**config.mk**
```make
export PLATFORM = asap7
export DESIGN_NAME = hqm_rcfwl_gclk_sync_divider
export DESIGN_NICKNAME = d
export VERILOG_FILES = /design/src/rtl/hqm_rcfwl_gclk_sync_divider.sv
export SDC_FILE = /design/constraint.sdc
export NUM_CORES = 1
export LEC_CHECK = 0
export ABC_CLOCK_PERIOD_IN_PS = 520
export BUFFER_PORTS_ARGS = -buffer_cell BUFx2_ASAP7_75t_R
export CAP_MARGIN = 5
export CELL_PAD_IN_SITES_DETAIL_PLACEMENT = 0
export CELL_PAD_IN_SITES_GLOBAL_PLACEMENT = 1
export CORE_MARGIN = 1
export CORE_UTILIZATION = 46
export CORNER = WC
export DETAILED_ROUTE_END_ITERATION = 12
export PLACE_DENSITY = 0.78
export SLEW_MARGIN = 0
export SYNTH_ARGS = -nofsm -noshare
export SYNTH_HDL_FRONTEND = slang
export SYNTH_SLANG_ARGS = --single-unit
```
**constraint.sdc**
```tcl
# times in ps, capacitances in fF
create_clock -name ckpredop -period 520 [get_ports ckpredop]
set_input_delay 26 -clock ckpredop [delete_from_list [all_inputs] [get_ports ckpredop]]
set_output_delay 26 -clock ckpredop [all_outputs]
set_load 2 [all_outputs]
```
**src/rtl/hqm_rcfwl_gclk_sync_divider.sv**
```systemverilog
// rtl/hqm_rcfwl_gclk_sync_divider.sv - pll_sync-aligned ratio clock-enable generator with lock tracking
module hqm_rcfwl_gclk_sync_divider #(
    parameter int SYNC_STAGES = 2,
    parameter int CNT_W       = 6,
    parameter int LOCK_CNT    = 4
) (
    input  logic             ckpredop,
    input  logic             rst_b,
    input  logic             pll_sync_out,
    input  logic             enable,
    input  logic [CNT_W-1:0] ratio,
    input  logic             err_clr,
    output logic             clk_en,
    output logic [CNT_W-1:0] phase,
    output logic             locked,
    output logic             sync_err
);

    typedef enum logic [1:0] {
        ST_IDLE    = 2'd0,
        ST_ACQUIRE = 2'd1,
        ST_TRACK   = 2'd2,
        ST_LOCKED  = 2'd3
    } state_t;

    // Fewer than two metastability flops is never safe, so clamp the depth.
    localparam int         SS       = (SYNC_STAGES < 2) ? 2 : SYNC_STAGES;
    localparam logic [3:0] LOCK_TGT = 4'(LOCK_CNT);

    logic [SS-1:0]    sync_ff;
    logic             sync_d;
    logic             sync_edge;
    state_t           state;
    state_t           state_nxt;
    logic [CNT_W-1:0] ratio_q;
    logic [CNT_W-1:0] ratio_nxt;
    logic [CNT_W-1:0] ratio_sat;
    logic [CNT_W-1:0] phase_nxt;
    logic [3:0]       good_cnt;
    logic [3:0]       good_nxt;
    logic             clk_en_nxt;
    logic             sync_err_nxt;
    logic             at_last;
    logic             tracking;
    logic             aligned;
    logic             misaligned;

    // Synchronizer chain on the async marker plus one delay flop for edge detection
    always_ff @(posedge ckpredop or negedge rst_b) begin
        if (!rst_b) begin
            sync_ff <= '0;
            sync_d  <= 1'b0;
        end else begin
            sync_ff <= {sync_ff[SS-2:0], pll_sync_out};
            sync_d  <= sync_ff[SS-1];
        end
    end

    assign sync_edge  = sync_ff[SS-1] & ~sync_d;
    assign ratio_sat  = (ratio == '0) ? CNT_W'(1) : ratio;
    assign at_last    = (phase == ratio_q - CNT_W'(1));
    assign tracking   = (state == ST_TRACK) || (state == ST_LOCKED);
    assign aligned    = sync_edge & at_last;
    assign misaligned = sync_edge & ~at_last & tracking;

    // State register
    always_ff @(posedge ckpredop or negedge rst_b) begin
        if (!rst_b) begin
            state <= ST_IDLE;
        end else begin
            state <= state_nxt;
        end
    end

    // Next-state logic: enable low always wins and drops to IDLE
    always_comb begin
        state_nxt = state;
        if (!enable) begin
            state_nxt = ST_IDLE;
        end else begin
            case (state)
                ST_IDLE:    state_nxt = ST_ACQUIRE;
                ST_ACQUIRE: if (sync_edge) state_nxt = (LOCK_CNT == 1) ? ST_LOCKED : ST_TRACK;
                ST_TRACK:   if (aligned && (good_cnt + 4'd1 >= LOCK_TGT)) state_nxt = ST_LOCKED;
                ST_LOCKED:  if (misaligned) state_nxt = ST_TRACK;
                default:    state_nxt = ST_IDLE;
            endcase
        end
    end

    // Output/datapath next values: phase counter, alignment counter, ratio capture, status
    always_comb begin
        phase_nxt = '0;
        good_nxt  = '0;
        ratio_nxt = ratio_q;
        if (enable) begin
            case (state)
                ST_ACQUIRE: begin
                    if (sync_edge) begin
                        ratio_nxt = ratio_sat;
                        good_nxt  = 4'd1;
                    end
                end
                ST_TRACK, ST_LOCKED: begin
                    good_nxt = good_cnt;
                    if (misaligned) begin
                        good_nxt = 4'd1;
                    end else begin
                        phase_nxt = at_last ? '0 : phase + CNT_W'(1);
                        if (aligned && (state == ST_TRACK)) good_nxt = good_cnt + 4'd1;
                    end
                end
                default: good_nxt = '0;
            endcase
        end
        clk_en_nxt   = ((state_nxt == ST_TRACK) || (state_nxt == ST_LOCKED)) && (phase_nxt == '0);
        // A slip seen while locked beats a simultaneous clear request.
        sync_err_nxt = (enable && (state == ST_LOCKED) && misaligned) ? 1'b1 :
                       (err_clr ? 1'b0 : sync_err);
    end

    // Registered outputs and datapath state
    always_ff @(posedge ckpredop or negedge rst_b) begin
        if (!rst_b) begin
            clk_en   <= 1'b0;
            phase    <= '0;
            locked   <= 1'b0;
            sync_err <= 1'b0;
            ratio_q  <= CNT_W'(1);
            good_cnt <= '0;
        end else begin
            clk_en   <= clk_en_nxt;
            phase    <= phase_nxt;
            locked   <= (state_nxt == ST_LOCKED);
            sync_err <= sync_err_nxt;
            ratio_q  <= ratio_nxt;
            good_cnt <= good_nxt;
        end
    end

endmodule

```
## Word-level counts from Yosys, hierarchy flattened

Index checks and enable logic that the tools add are counted.

- Bits in registers: 24
- Input bits: 11
- Logic and storage cells: 56
- Output and inout bits: 9

- Multiplexer cells: 17
- Bitwise logic cells: 6
- Equality and inequality tests: 7
- Add/subtract/negate cells: 3
- Order comparisons: 1
- Reduce and logical (&&, ||, !) cells: 13

Operator list:

| operator | number |
|---|---|
| $mux 6 | 5 |
| $logic_not 6->1 | 2 |
| $mux 4 | 3 |
| $eq 2x2->1 const B | 4 |
| $mux 2 | 4 |
| $pmux 2 s4 | 1 |
| $pmux 4 s2 | 1 |
| $add 6x1->6 const B | 1 |
| $eq 6x6->1 | 1 |
| $sub 6x1->6 const B | 1 |
| $logic_and 1x1->1 | 5 |
| $add 4x1->4 const B | 1 |
| $and 1x1->1 | 4 |
| $ge 4x3->1 const B | 1 |
| $ne 4x4->1 const B | 1 |
| $mux 1 | 3 |
| $reduce_and 3->1 | 1 |
| $eq 2x1->1 const B | 1 |
| $logic_not 2->1 | 1 |
| $logic_or 1x1->1 | 2 |
| $not 1->1 | 2 |
| $reduce_bool 2->1 | 1 |
| $reduce_or 2->1 | 1 |

## Logic depth before layout (Yosys ltp)

Gate-level depths: netlist of run 1.

- Depth in word-level cells: 11
- Gate-level depth with buffers: 8
- Depth with buffers taken out: 6

## Least setup slack after synthesis of run 1

No wires, ideal clock.

- Path kind: reg-to-reg
- From: reg ratio_q[0]
- To: reg state[0]
- Setup slack: 90.3 ps
- Period minus slack after synthesis: 429.7 ps
- Arrival: 397.3 ps
- Setup time: 32.5 ps
- Path buffers: 1
- Data required time: 487.5 ps
- Cell stages (with the launch flop): 8
- Cell sequence: DFFASRHQNx1 -> AND4x2 -> XOR2x1 -> AND3x1 -> OA21x2 -> AO21x1 -> OA211x2 -> BUFx6f

- Cells in the longest elaborated chain, start to end: 8
- Elaborated cells between the ends (all ways): 11
- Classes of those cells: 1 x add/sub; 1 x eq/ne; 4 x mux; 4 x bitwise; 1 x reduce/logical

RTL lines:

| element | line | source |
|---|---|---|
| from (decl) | 35 | `logic [CNT_W-1:0] ratio_q;` |
| from (signal assigned) | 136 | `ratio_q <= ratio_nxt;` |
| $sub 6x1->6 * | 61 | `assign at_last = (phase == ratio_q - CNT_W'(1));` |
| $eq 6x6->1 * | 61 |  |
| $not 1->1 | 64 | `assign misaligned = sync_edge & ~at_last & tracking;` |
| $and 1x1->1 (2 in series) | 64 |  |
| $mux 2 | 85 | `ST_LOCKED: if (misaligned) state_nxt = ST_TRACK;` |
| $pmux 2 s4 * | 81 | `case (state)` |
| $mux 2 * | 78 | `if (!enable) begin` |
| named net state_nxt[0] | 34 | `state_t state_nxt;` |
| to (signal assigned) | 71 | `state <= state_nxt;` |
| to (decl) | 33 | `state_t state;` |

The timed path passes the listed nets; every way through them passes the cells marked *.
A chain may end at the register's enable or synchronous reset.

## Final worst setup path of run 1

- From: reg ratio_q[1]
- To: reg good_cnt[1]

- Cells in the longest elaborated chain, start to end: 8
- Elaborated cells between the ends (all ways): 11
- Classes of those cells: 1 x add/sub; 2 x eq/ne; 3 x mux; 4 x bitwise; 1 x reduce/logical

RTL lines:

| element | line | source |
|---|---|---|
| $sub 6x1->6 * | 61 |  |
| $eq 6x6->1 * | 61 |  |
| $not 1->1 | 64 |  |
| $and 1x1->1 (2 in series) | 64 |  |
| $mux 4 | 106 | `if (misaligned) begin` |
| $pmux 4 s2 | 97 | `case (state)` |
| $mux 4 | 96 | `if (enable) begin` |
| to (signal assigned) | 137 | `good_cnt <= good_nxt;` |
| to (decl) | 39 | `logic [3:0] good_cnt;` |

Mark *: on every way between the ends. The rest lies on a longest branch, timed or not.

==> implementation parameters, run 1 <==
Parameter                              Value

Finish
  Area added between synthesis and finish    27.7%
  Leading cell type in the layout, fill and taps excluded    BUFx2
  Diodes inserted    0
  Non-filler cells, final    between 200 and 250
  Number of nets in the finished design    214
  Ratio of cells with drive above 1 in the final layout    37.1%
  Commonest non-fill, non-tap cells in the layout    BUFx2 (45), DFFASRHQNx1 (24), TIEHIx1 (24)
  Final core utilization    around 62%

Status
  Result of the run    finished, final reports clean

Clock network
  Maximum level of the CTS H-tree    1
  Inserted Clock Buffers    3
  Post-CTS setup buffers    0
  CTS max path bufs    2
  Number of resized instances in the post-cts repair step    0
  Number of sinks handled by clock tree synthesis    24
  Clock tree root driver cell    BUFx2
  TritonCTS clock tree    built
  Clock network latency to the later pin of the worst-skew pair    71 ps
  Clock Pin Slew Worst Setup and Hold Paths    58 ps

Floorplan
  Die footprint    72.9 um2
  Initial core utilization    between 40% and 50%
  Floorplan Core Area    slightly above 40 um2
  Overall die width    between 8 and 9 um
  Row count    23
  Vert. Die Dim    between 8 and 9 um
  Boundary Pins    20

Setup path
  Worst EP required    between 500 and 600 ps
  Kind of capture point of the worst setup path    flop
  Cell-by-cell listing of the critical path    AND4x2, XOR2x1, AND3x1, OA211x2, AND3x1, OA21x2
  Cell with the largest stage delay on the worst path    DFFASRHQNx1
  Top Family by Delay on Critical Path    simple AND/OR/NAND/NOR gates
  Cell seen most often among critical-path stages    AND3x1
  Setup CP Type    flop to flop
  Crit path max fanout    6
  Crit path launch type    flop
  Crit path arrival time    roughly 500 ps
  Path depth of the worst reg2reg path    6
  Worst path buffer plus inverter count    0
  Logic depth of the worst path, buffers included    6
  Slowest stage delay, CP    around 140 ps

Hold path
  Hold crit path type    primary input to asynchronous set/reset pin

Pwr
  Fraction of power consumed by the clock network    between 20% and 30%
  Combinational Power Share    roughly a quarter
  Reported leakage power    251 nW
  Portion of total power attributed to sequential cells    47.6%
  Psw    about 0.026 mW
  Design internal power    between 0.05 and 0.06 mW
  VDD IR max    around 1300 uV
  Total power density per cell area    approximately 3200 mW/mm2
  Sw Share    31.8%

Timing
  Final Max Tran Viols    0
  Period utilisation layout    90.0%
  Transition time at the pin with the least slew margin    approximately 150 ps
  Sum Neg Setup Slack    0 ps
  Final setup violation count    0
  Setup repair after global routing missed its margin    no
  Final hold violation count    0
  Min Clock Period, post-route    between 400 and 500 ps
  Final clock skew    between 7 and 8 ps
  Maximum clock rate    around 2.1 GHz
  Relative slew margins    around 52%

Yosys
  Yosys cell types    27
  Register area share after synthesis    a little under half
  Area contributors post-synth    DFFASRHQNx1 (46%), NAND2x1 (6.7%), AND3x1 (5.3%)
  Warnings, synthesis    1
  Synthesized area    just under 20 um2
  Yosys top cell area share    roughly 46%
  Syn avg cell area    ~0.14 um2
  Largest area contributor in the synthesized netlist    DFFASRHQNx1
  Synthesized netlist cell count    roughly 140
  Total of flip-flops plus latches after synthesis    24

Global routing
  Overall fraction of global-route tracks in use    between 6 and 7%
  Vias in the first global route    between 1000 and 1500
  Global route total overflow    0
  Pin count of the biggest net entering global routing    24
  Wire length of the first global-routing pass    approximately 550 um

Drt
  Post-Route WL    between 300 and 400 um
  Via-to-Cell Ratio    5.52
  Drt initial violations    33
  Number of optimization iterations in the first detailed-route pass    2
  Vias post-DR    1368
  Detail-routed net length per standard cell    1.35 um
  Number of DRC violations after detailed routing    0
  Number of nets with antenna violations after routing    0

Flow run
  Max-Cap Viols    0

Placed design
  Placed insts    between 200 and 250
  Gpl congestion    between 0.5 and 0.6
  Port-buffer cells    19
  Sum of net half-perimeters after detailed placement    between 200 and 250 um
==> registers in the layout (all words and copies together) (netlist names) <==
| register | flops |
|---|---|
| clk_en | 1 |
| good_cnt | 4 |
| locked | 1 |
| phase | 6 |
| ratio_q | 6 |
| state | 2 |
| sync_d | 1 |
| sync_err | 1 |
| sync_ff | 2 |
==> Yosys cell counts <==
cell type    number
DFFASRHQNx1      24
INVx1            20
NAND2x1          15
AND3x1           12
OA21x2           10
AND2x2            7
AO21x1            5
OA211x2           5
NOR2x1            4
OR3x1             4
XOR2x2            4
AOI21x1           3
OAI21x1           3
XNOR2x1           3
AOI221x1          2
BUFx6f            2
OR2x2             2
OR4x1             2
AND4x1            1
AND4x2            1
AND5x1            1
AO32x1            1
AOI211x1          1
BUFx2             1
OR5x1             1
TIEHIx1           1
XOR2x1            1
==> area by class of cell <==
cell class / instances / area, um2
clock buffer: 4 / 0.394
tap: 46 / 1.34
tie: 24 / 1.05
inverter: 20 / 0.875
timing repair buffer: 42 / 3.06
fill: 240 / 15.1
sequential: 24 / 9.10
multi-input combinational: 88 / 9.29
==> worst register-to-register path, stage delays in order (launching register included) <==
cell and delay [ps]:
DFFASRHQNx1 137, AND4x2 82, XOR2x1 35, AND3x1 54, OA211x2 61, AND3x1 43, OA21x2 32
==> metrics by stage <==
stage          setup slack (ps)  cell area, um2  total power [mW]  hold slack, ps
2_1_floorplan              90.3            20.7            0.0563           -16.8
3_3_place_gp               69.5            23.0            0.0583            33.1
3_5_place_dp               64.1            23.0            0.0586            33.1
4_1_cts                    54.3            24.7            0.0819            1.84
5_1_grt                    42.8            25.1            0.0850            14.0
6_report                   52.2            25.1            0.0816            21.8
==> power by group through the flow <==
stage | registers (mW) | clock network [mW] | logic, mW
2_1_floorplan | 0.0385 | 0 | 0.0179
3_3_place_gp | 0.0397 | 0 | 0.0186
3_5_place_dp | 0.0399 | 0 | 0.0187
4_1_cts | 0.0389 | 0.0224 | 0.0205
5_1_grt | 0.0391 | 0.0238 | 0.0220
6_report | 0.0388 | 0.0217 | 0.0210
==> cell families (layout without fill, tap and decap cells) <==
| family | count (synthesis) | in the layout | share of synthesized area, % |
|---|---|---|---|
| xor gates and xnor gates | 8 | 8 | 6.82 |
| buffers and inverters | 23 | 66 | 6.30 |
| DFF | 24 | 24 | 46.3 |
| other | 1 | 24 | 0.222 |
| AOI/OAI and AO/OA | 30 | 30 | 17.5 |
| and+or+nand+nor | 50 | 50 | 22.9 |
==> layer usage <==
metal  vias to the layer above  global-route usage [%]  wire (um)
M1                         557                       -          -
M2                         735                    13.5        128
M3                          69                    12.4        165
M4                           7                    2.48         35
M5                           0                    1.43          6
M6                           0                       0          0
M7                           -                       0          0
==> worst paths after layout <==
kind / start / endpoint / slack (ps)
worst min-delay path: rst_b / ratio_q[0] / 22
max in group asynchronous: rst_b / ratio_q[1] / 415
worst max-delay path: ratio_q[1] / good_cnt[1] / 52
worst max register to register: ratio_q[1] / good_cnt[1] / 52
min in group ckpredop: pll_sync_out / sync_ff[0] / 22
worst min register to register: sync_ff[0] / sync_ff[1] / 71
==> what timing repair did <==
action	CTS	global route
setup endpoints to repair	0	0
hold endpoints to repair	34	5
hold buffers	18	5
Power figures use the tool's default switching activity.
==> inputs of run 2 (changes only) <==
==> constraint.sdc (replaced) <==
# times in ps, capacitances in fF
create_clock -name ckpredop -period 520 [get_ports ckpredop]
set_input_delay 104 -clock ckpredop [delete_from_list [all_inputs] [get_ports ckpredop]]
set_output_delay 104 -clock ckpredop [all_outputs]
set_load 2 [all_outputs]
==> implementation parameters, run 2 (synthesis gave the netlist of run 1 again) <==
Parameter                              Value

Status
  Result of the run    finished, final reports clean (unchanged)

Finish
  Commonest non-fill, non-tap cells in the layout    DFFASRHQNx1 (24), TIEHIx1 (24), BUFx2 (22) (was BUFx2 (45), DFFASRHQNx1 (24), TIEHIx1 (24))
  Largest registers    phase x6, ratio_q x6, good_cnt x4 (unchanged)
  Area of the multi-input gates    9.29 um2 (unchanged)
  Final standard cell area without fillers    23.4 um2 (was 25.1 um2)
  Final core utilization    58.2% (was 62.4%)
  Area added between synthesis and finish    19.1% (was 27.7%)
  Diodes inserted    0 (unchanged)
  Register Area    9.10 um2 (unchanged)
  Number of nets in the finished design    191 (was 214)
  Ratio of cells with drive above 1 in the final layout    29.1% (was 37.1%)
  Non-filler cells, final    225 (was 248)
  # fillers    245 (was 240)

Pwr
  VDD IR max    1290 uV (was 1300 uV)
  Final Total Pwr    0.0793 mW (was 0.0816 mW)
  Reported leakage power    228 nW (was 251 nW)
  Total power density per cell area    3380 mW/mm2 (was 3250 mW/mm2)

Timing
  Maximum clock rate    2.14 GHz (about the same)
  Hold slack final    21.3 ps (was 21.8 ps)
  Final clock skew    7.30 ps (was 7.18 ps)
  Min Clock Period, post-route    468 ps (about the same)
  Period utilisation layout    90.0% (about the same)
  Final Max Tran Viols    0 (unchanged)
  Transition time at the pin with the least slew margin    161 ps (was 153 ps)
  Setup repair after global routing missed its margin    no (unchanged)
  Final hold violation count    0 (unchanged)
  Relative slew margins    49.8% (was 52.3%)
  Sum Neg Setup Slack    0 ps (unchanged)
  Setup slack of the critical path after layout    51.8 ps (was 52.2 ps)
  Final setup violation count    0 (unchanged)

Setup path
  Crit path max fanout    6 (unchanged)
  Worst EP required    567 ps (was 566 ps)
  Crit path arrival time    515 ps (was 514 ps)
  Crit path launch type    flop (unchanged)
  Reg2Reg Setup Slack    52 ps (about the same)
  Kind of capture point of the worst setup path    flop (unchanged)
  Setup CP Type    flop to flop (unchanged)

Global routing
  GRT busiest layer    M2 (unchanged)
  Pin count of the biggest net entering global routing    25 (was 24)
  Wire length of the first global-routing pass    515 um (was 550 um)
  Global-route track usage on M4    2.54% (was 2.48%)
  Global route total overflow    0 (unchanged)
  M3 track utilization from global routing    11.1% (was 12.4%)
  Overall fraction of global-route tracks in use    5.67% (was 6.10%)
  Vias in the first global route    1226 (was 1304)
  M2 Usage GRT    12.8% (was 13.5%)

Drt
  Via-to-Cell Ratio    5.61 (was 5.52)
  Number of optimization iterations in the first detailed-route pass    2 (unchanged)
  Post-Route WL    304 um (was 336 um)
  Vias post-DR    1262 (was 1368)
  Number of DRC violations after detailed routing    0 (unchanged)
  Number of nets with antenna violations after routing    0 (unchanged)
  Detail-routed net length per standard cell    1.35 um (about the same)
  Drt initial violations    35 (was 33)

Floorplan
  Initial core utilization    48.9% (unchanged)
  Row count    23 (unchanged)
  Vert. Die Dim    8.54 um (unchanged)
  Overall die width    8.54 um (unchanged)
  Boundary Pins    20 (unchanged)
  Die footprint    72.9 um2 (unchanged)
  Floorplan Core Area    40.2 um2 (unchanged)

Placed design
  Placed insts    221 (unchanged)
  Gpl congestion    0.510 (unchanged)
  Port-buffer cells    19 (unchanged)
  Area after detailed placement    23.0 um2 (unchanged)
  Pre-CTS WS    64.1 ps (unchanged)
  Sum of net half-perimeters after detailed placement    249 um (unchanged)

Clock network
  TritonCTS clock tree    built (unchanged)
  Maximum level of the CTS H-tree    1 (unchanged)
  CTS max path bufs    2 (unchanged)
  Clock network latency to the later pin of the worst-skew pair    72 ps (was 71 ps)
  Clock tree root driver cell    BUFx2 (unchanged)
  # hold bufs at CTS    0 (was 18)
  Number of sinks handled by clock tree synthesis    24 (unchanged)
  Number of resized instances in the post-cts repair step    0 (unchanged)
  Clock Pin Slew Worst Setup and Hold Paths    60 ps (was 58 ps)
  Inserted Clock Buffers    3 (unchanged)
  Post-CTS setup buffers    0 (unchanged)

Flow run
  Max-Cap Viols    0 (unchanged)

Hold path
  Hold crit path type    primary input to flop (was primary input to asynchronous set/reset pin)
## run 2: changes by cell type in the layout (fill, tap and decap cells not counted)
cell	before	now
BUFx2	45	22
## run 2: final cells by class
type / count / area share (%)
tap: 46 / 5.72
timing repair buffer: 19 / 5.91
sequential: 24 / 38.8
tie: 24 / 4.48
clock buffer: 4 / 1.68
inverter: 20 / 3.73
multi-input combinational: 88 / 39.6
## run 2: worst max-delay path, stage by stage (launching register included)
cell and delay [ps]:
DFFASRHQNx1 137, AND4x2 82, XOR2x1 35, AND3x1 54, OA211x2 60, AND3x1 43
OA21x2 32
## run 2: routing by layer
metal	part of all wire (%)	wire, um
M6	0	0
M5	2.0	6
M3	47	144
M4	11	34
M7	0	0
M2	39	118
## run 2: worst paths after layout
kind,startpoint,end,cells after the start
min in group asynchronous,rst_b,good_cnt[3],1
hold reg to reg,sync_ff[0],sync_ff[1],1
hold / removal,pll_sync_out,sync_ff[0],1
setup reg to reg,ratio_q[1],good_cnt[1],6
max in group asynchronous,rst_b,ratio_q[0],1
setup / recovery,ratio_q[1],good_cnt[1],6
## run 2: where the power goes
group	internal, mW	total, mW	switching, mW	leakage [nW]
clock network	0.00972	0.0217	0.0120	6.13
registers	0.0339	0.0388	0.00489	51.7
logic	0.0101	0.0187	0.00840	170
total	0.0538	0.0793	0.0253	228
==> inputs of run 3 (changes only) <==
--- a/config.mk
+++ b/config.mk
@@ -5,7 +5,7 @@
 export SDC_FILE = /design/constraint.sdc
 export NUM_CORES = 1
 export LEC_CHECK = 0
-export ABC_CLOCK_PERIOD_IN_PS = 520
+export ABC_CLOCK_PERIOD_IN_PS = 435
 export BUFFER_PORTS_ARGS = -buffer_cell BUFx2_ASAP7_75t_R
 export CAP_MARGIN = 5
 export CELL_PAD_IN_SITES_DETAIL_PLACEMENT = 0
==> constraint.sdc (replaced) <==
# times in ps, capacitances in fF
create_clock -name ckpredop -period 435 [get_ports ckpredop]
set_input_delay 87 -clock ckpredop [delete_from_list [all_inputs] [get_ports ckpredop]]
set_output_delay 87 -clock ckpredop [all_outputs]
set_load 2 [all_outputs]
==> implementation parameters, run 3 (synthesis gave the netlist of run 1 again) <==
Parameter                              Value

Placed design
  Port-buffer cells    19 (unchanged)
  Gpl congestion    0.498 (was 0.510)
  Sum of net half-perimeters after detailed placement    261 um (was 249 um)

Timing
  Relative slew margins    49.2% (was 49.8%)
  Final Max Tran Viols    0 (unchanged)
  Hold slack final    10.5 ps (was 21.3 ps)
  Transition time at the pin with the least slew margin    162 ps (was 161 ps)
  Final hold violation count    0 (unchanged)
  Setup slack of the critical path after layout    -16.2 ps (was 51.8 ps)
  Setup repair after global routing missed its margin    yes (was no)
  Final setup violation count    3 (was 0)
  Min Clock Period, post-route    451 ps (was 468 ps)
  Period utilisation layout    104% (was 90.0%)
  Sum Neg Setup Slack    -23.6 ps (was 0 ps)
  Final clock skew    7.22 ps (was 7.30 ps)
  Maximum clock rate    2.22 GHz (was 2.14 GHz)

Drt
  Number of optimization iterations in the first detailed-route pass    2 (unchanged)
  Number of nets with antenna violations after routing    0 (unchanged)
  Total length of routed M3 wires    146 um (was 144 um)
  Detail-routed net length per standard cell    1.36 um (was 1.35 um)
  Number of DRC violations after detailed routing    0 (unchanged)
  Total M4 wirelength after detailed routing    32 um (was 34 um)
  Via-to-Cell Ratio    5.53 (was 5.61)
  Post-Route WL    326 um (was 304 um)
  Wire length on M2    139 um (was 118 um)
  Drt initial violations    15 (was 35)
  Vias post-DR    1326 (was 1262)

Global routing
  Wire length of the first global-routing pass    532 um (was 515 um)
  Overall fraction of global-route tracks in use    5.92% (was 5.67%)
  Vias in the first global route    1237 (was 1226)
  Pin count of the biggest net entering global routing    25 (unchanged)
  Global route total overflow    0 (unchanged)

Clock network
  TritonCTS clock tree    built (unchanged)
  Maximum level of the CTS H-tree    1 (unchanged)
  Clock network latency to the later pin of the worst-skew pair    74 ps (was 72 ps)
  Clock tree root driver cell    BUFx2 (unchanged)
  Number of sinks handled by clock tree synthesis    24 (unchanged)
  CTS max path bufs    2 (unchanged)
  Post-CTS setup buffers    0 (unchanged)
  Clock Pin Slew Worst Setup and Hold Paths    64 ps (was 60 ps)
  Inserted Clock Buffers    3 (unchanged)

Setup path
  Crit path max fanout    5 (was 6)
  Kind of capture point of the worst setup path    flop (unchanged)
  Reg2Reg Setup Slack    -16 ps (was 52 ps)
  Setup CP Type    flop to flop (unchanged)
  Crit path launch type    flop (unchanged)
  Worst EP required    477 ps (was 567 ps)
  Crit path arrival time    494 ps (was 515 ps)

Floorplan
  Vert. Die Dim    8.54 um (unchanged)
  Die footprint    72.9 um2 (unchanged)
  Boundary Pins    20 (unchanged)
  Floorplan Core Area    40.2 um2 (unchanged)
  Initial core utilization    48.9% (unchanged)
  Row count    23 (unchanged)
  Overall die width    8.54 um (unchanged)

Pwr
  Fraction of power consumed by the clock network    23.4% (was 27.4%)
  Combinational Power Share    28.9% (was 23.6%)
  Total power density per cell area    3860 mW/mm2 (was 3380 mW/mm2)
  Portion of total power attributed to sequential cells    47.8% (was 49.0%)
  VDD IR max    1370 uV (was 1290 uV)
  Reported leakage power    251 nW (was 228 nW)
  Design internal power    0.0621 mW (was 0.0538 mW)
  Sw Share    34.3% (was 31.9%)
  Psw    0.0325 mW (was 0.0253 mW)

Finish
  Commonest non-fill, non-tap cells in the layout    BUFx2 (36), DFFASRHQNx1 (24), TIEHIx1 (24) (was DFFASRHQNx1 (24), TIEHIx1 (24), BUFx2 (22))
  Largest registers    phase x6, ratio_q x6, good_cnt x4 (unchanged)
  Area added between synthesis and finish    25.0% (was 19.1%)
  Diodes inserted    0 (unchanged)
  Number of nets in the finished design    206 (was 191)
  Leading cell type in the layout, fill and taps excluded    BUFx2
  Ratio of cells with drive above 1 in the final layout    36.1% (was 29.1%)

Flow run
  Max-Cap Viols    0 (unchanged)

Status
  Violations in the final reports    negative setup slack
  Result of the run    complete, but fails checks (was finished, final reports clean)

Hold path
  Hold crit path type    primary input to flop (unchanged)
## run 3: layout make-up
class,instances,area (um2)
Sequential cell,24,9.10
Timing Repair Buffer,34,2.49
Tap cell,46,1.34
Clock inverter,1,0.0729
Clock buffer,3,0.219
Fill cell,224,15.7
Tie cell,24,1.05
Multi-Input combinational cell,88,9.43
Inverter,20,0.875
## run 3: path summary, 6_finish.rpt
| kind | from | cells after the start | end |
|---|---|---|---|
| setup / recovery | ratio_q[1] | 7 | good_cnt[0] |
| hold / removal | err_clr | 2 | sync_err |
| setup reg to reg | ratio_q[1] | 7 | good_cnt[0] |
| hold reg to reg | sync_ff[0] | 1 | sync_ff[1] |
| max in group asynchronous | rst_b | 1 | ratio_q[0] |
| min in group asynchronous | rst_b | 1 | locked |
## run 3: critical path: stages, from the launching register on
cell,delay (ps)
DFFASRHQNx1,124
BUFx3,45
NOR2x1,14
AO32x1,48
OA211x2,58
OA211x2,71
AO21x1,38
AOI221x1,23
## run 3: what timing repair did
| item | 4_1_cts | 5_1_grt |
|---|---|---|
| hold buffers | 1 | 0 |
| resized for setup | 3 | 2 |
| pin swaps | 2 | 3 |
| endpoints found under the hold margin | 1 | 0 |
| setup endpoints to repair | 11 | 9 |
## run 3: metal layers
| layer | GRT usage [%] | part of all wire [%] |
|---|---|---|
| M5 | 1.80 | 2.1 |
| M7 | 0 | 0 |
| M3 | 11.3 | 45 |
| M2 | 13.9 | 43 |
| M6 | 0 | 0 |
| M4 | 2.13 | 9.8 |
## run 3: through the flow
stage / cell area [um2] / cells / worst slack, ps / total power [mW] / util (%)
CTS: 24.5 / 240 / -14.6 / 0.0951 / 60.8
global placement: 24.1 / 235 / -3.60 / 0.0725 / 59.8
global route: 24.6 / 240 / -24.5 / 0.0984 / 61.1
finish: 24.6 / 240 / -16.2 / 0.0948 / 61.1
floorplan: 20.7 / 159 / 5.29 / 0.0673 / -
detailed placement: 24.1 / 235 / -10.3 / 0.0729 / 59.8
## run 3: power by group through the flow
stage	logic [mW]	clock network, mW	registers, mW
floorplan	0.0214	0	0.0460
global placement	0.0260	0	0.0464
detailed placement	0.0264	0	0.0465
CTS	0.0269	0.0228	0.0454
global route	0.0287	0.0238	0.0458
finish	0.0274	0.0222	0.0453
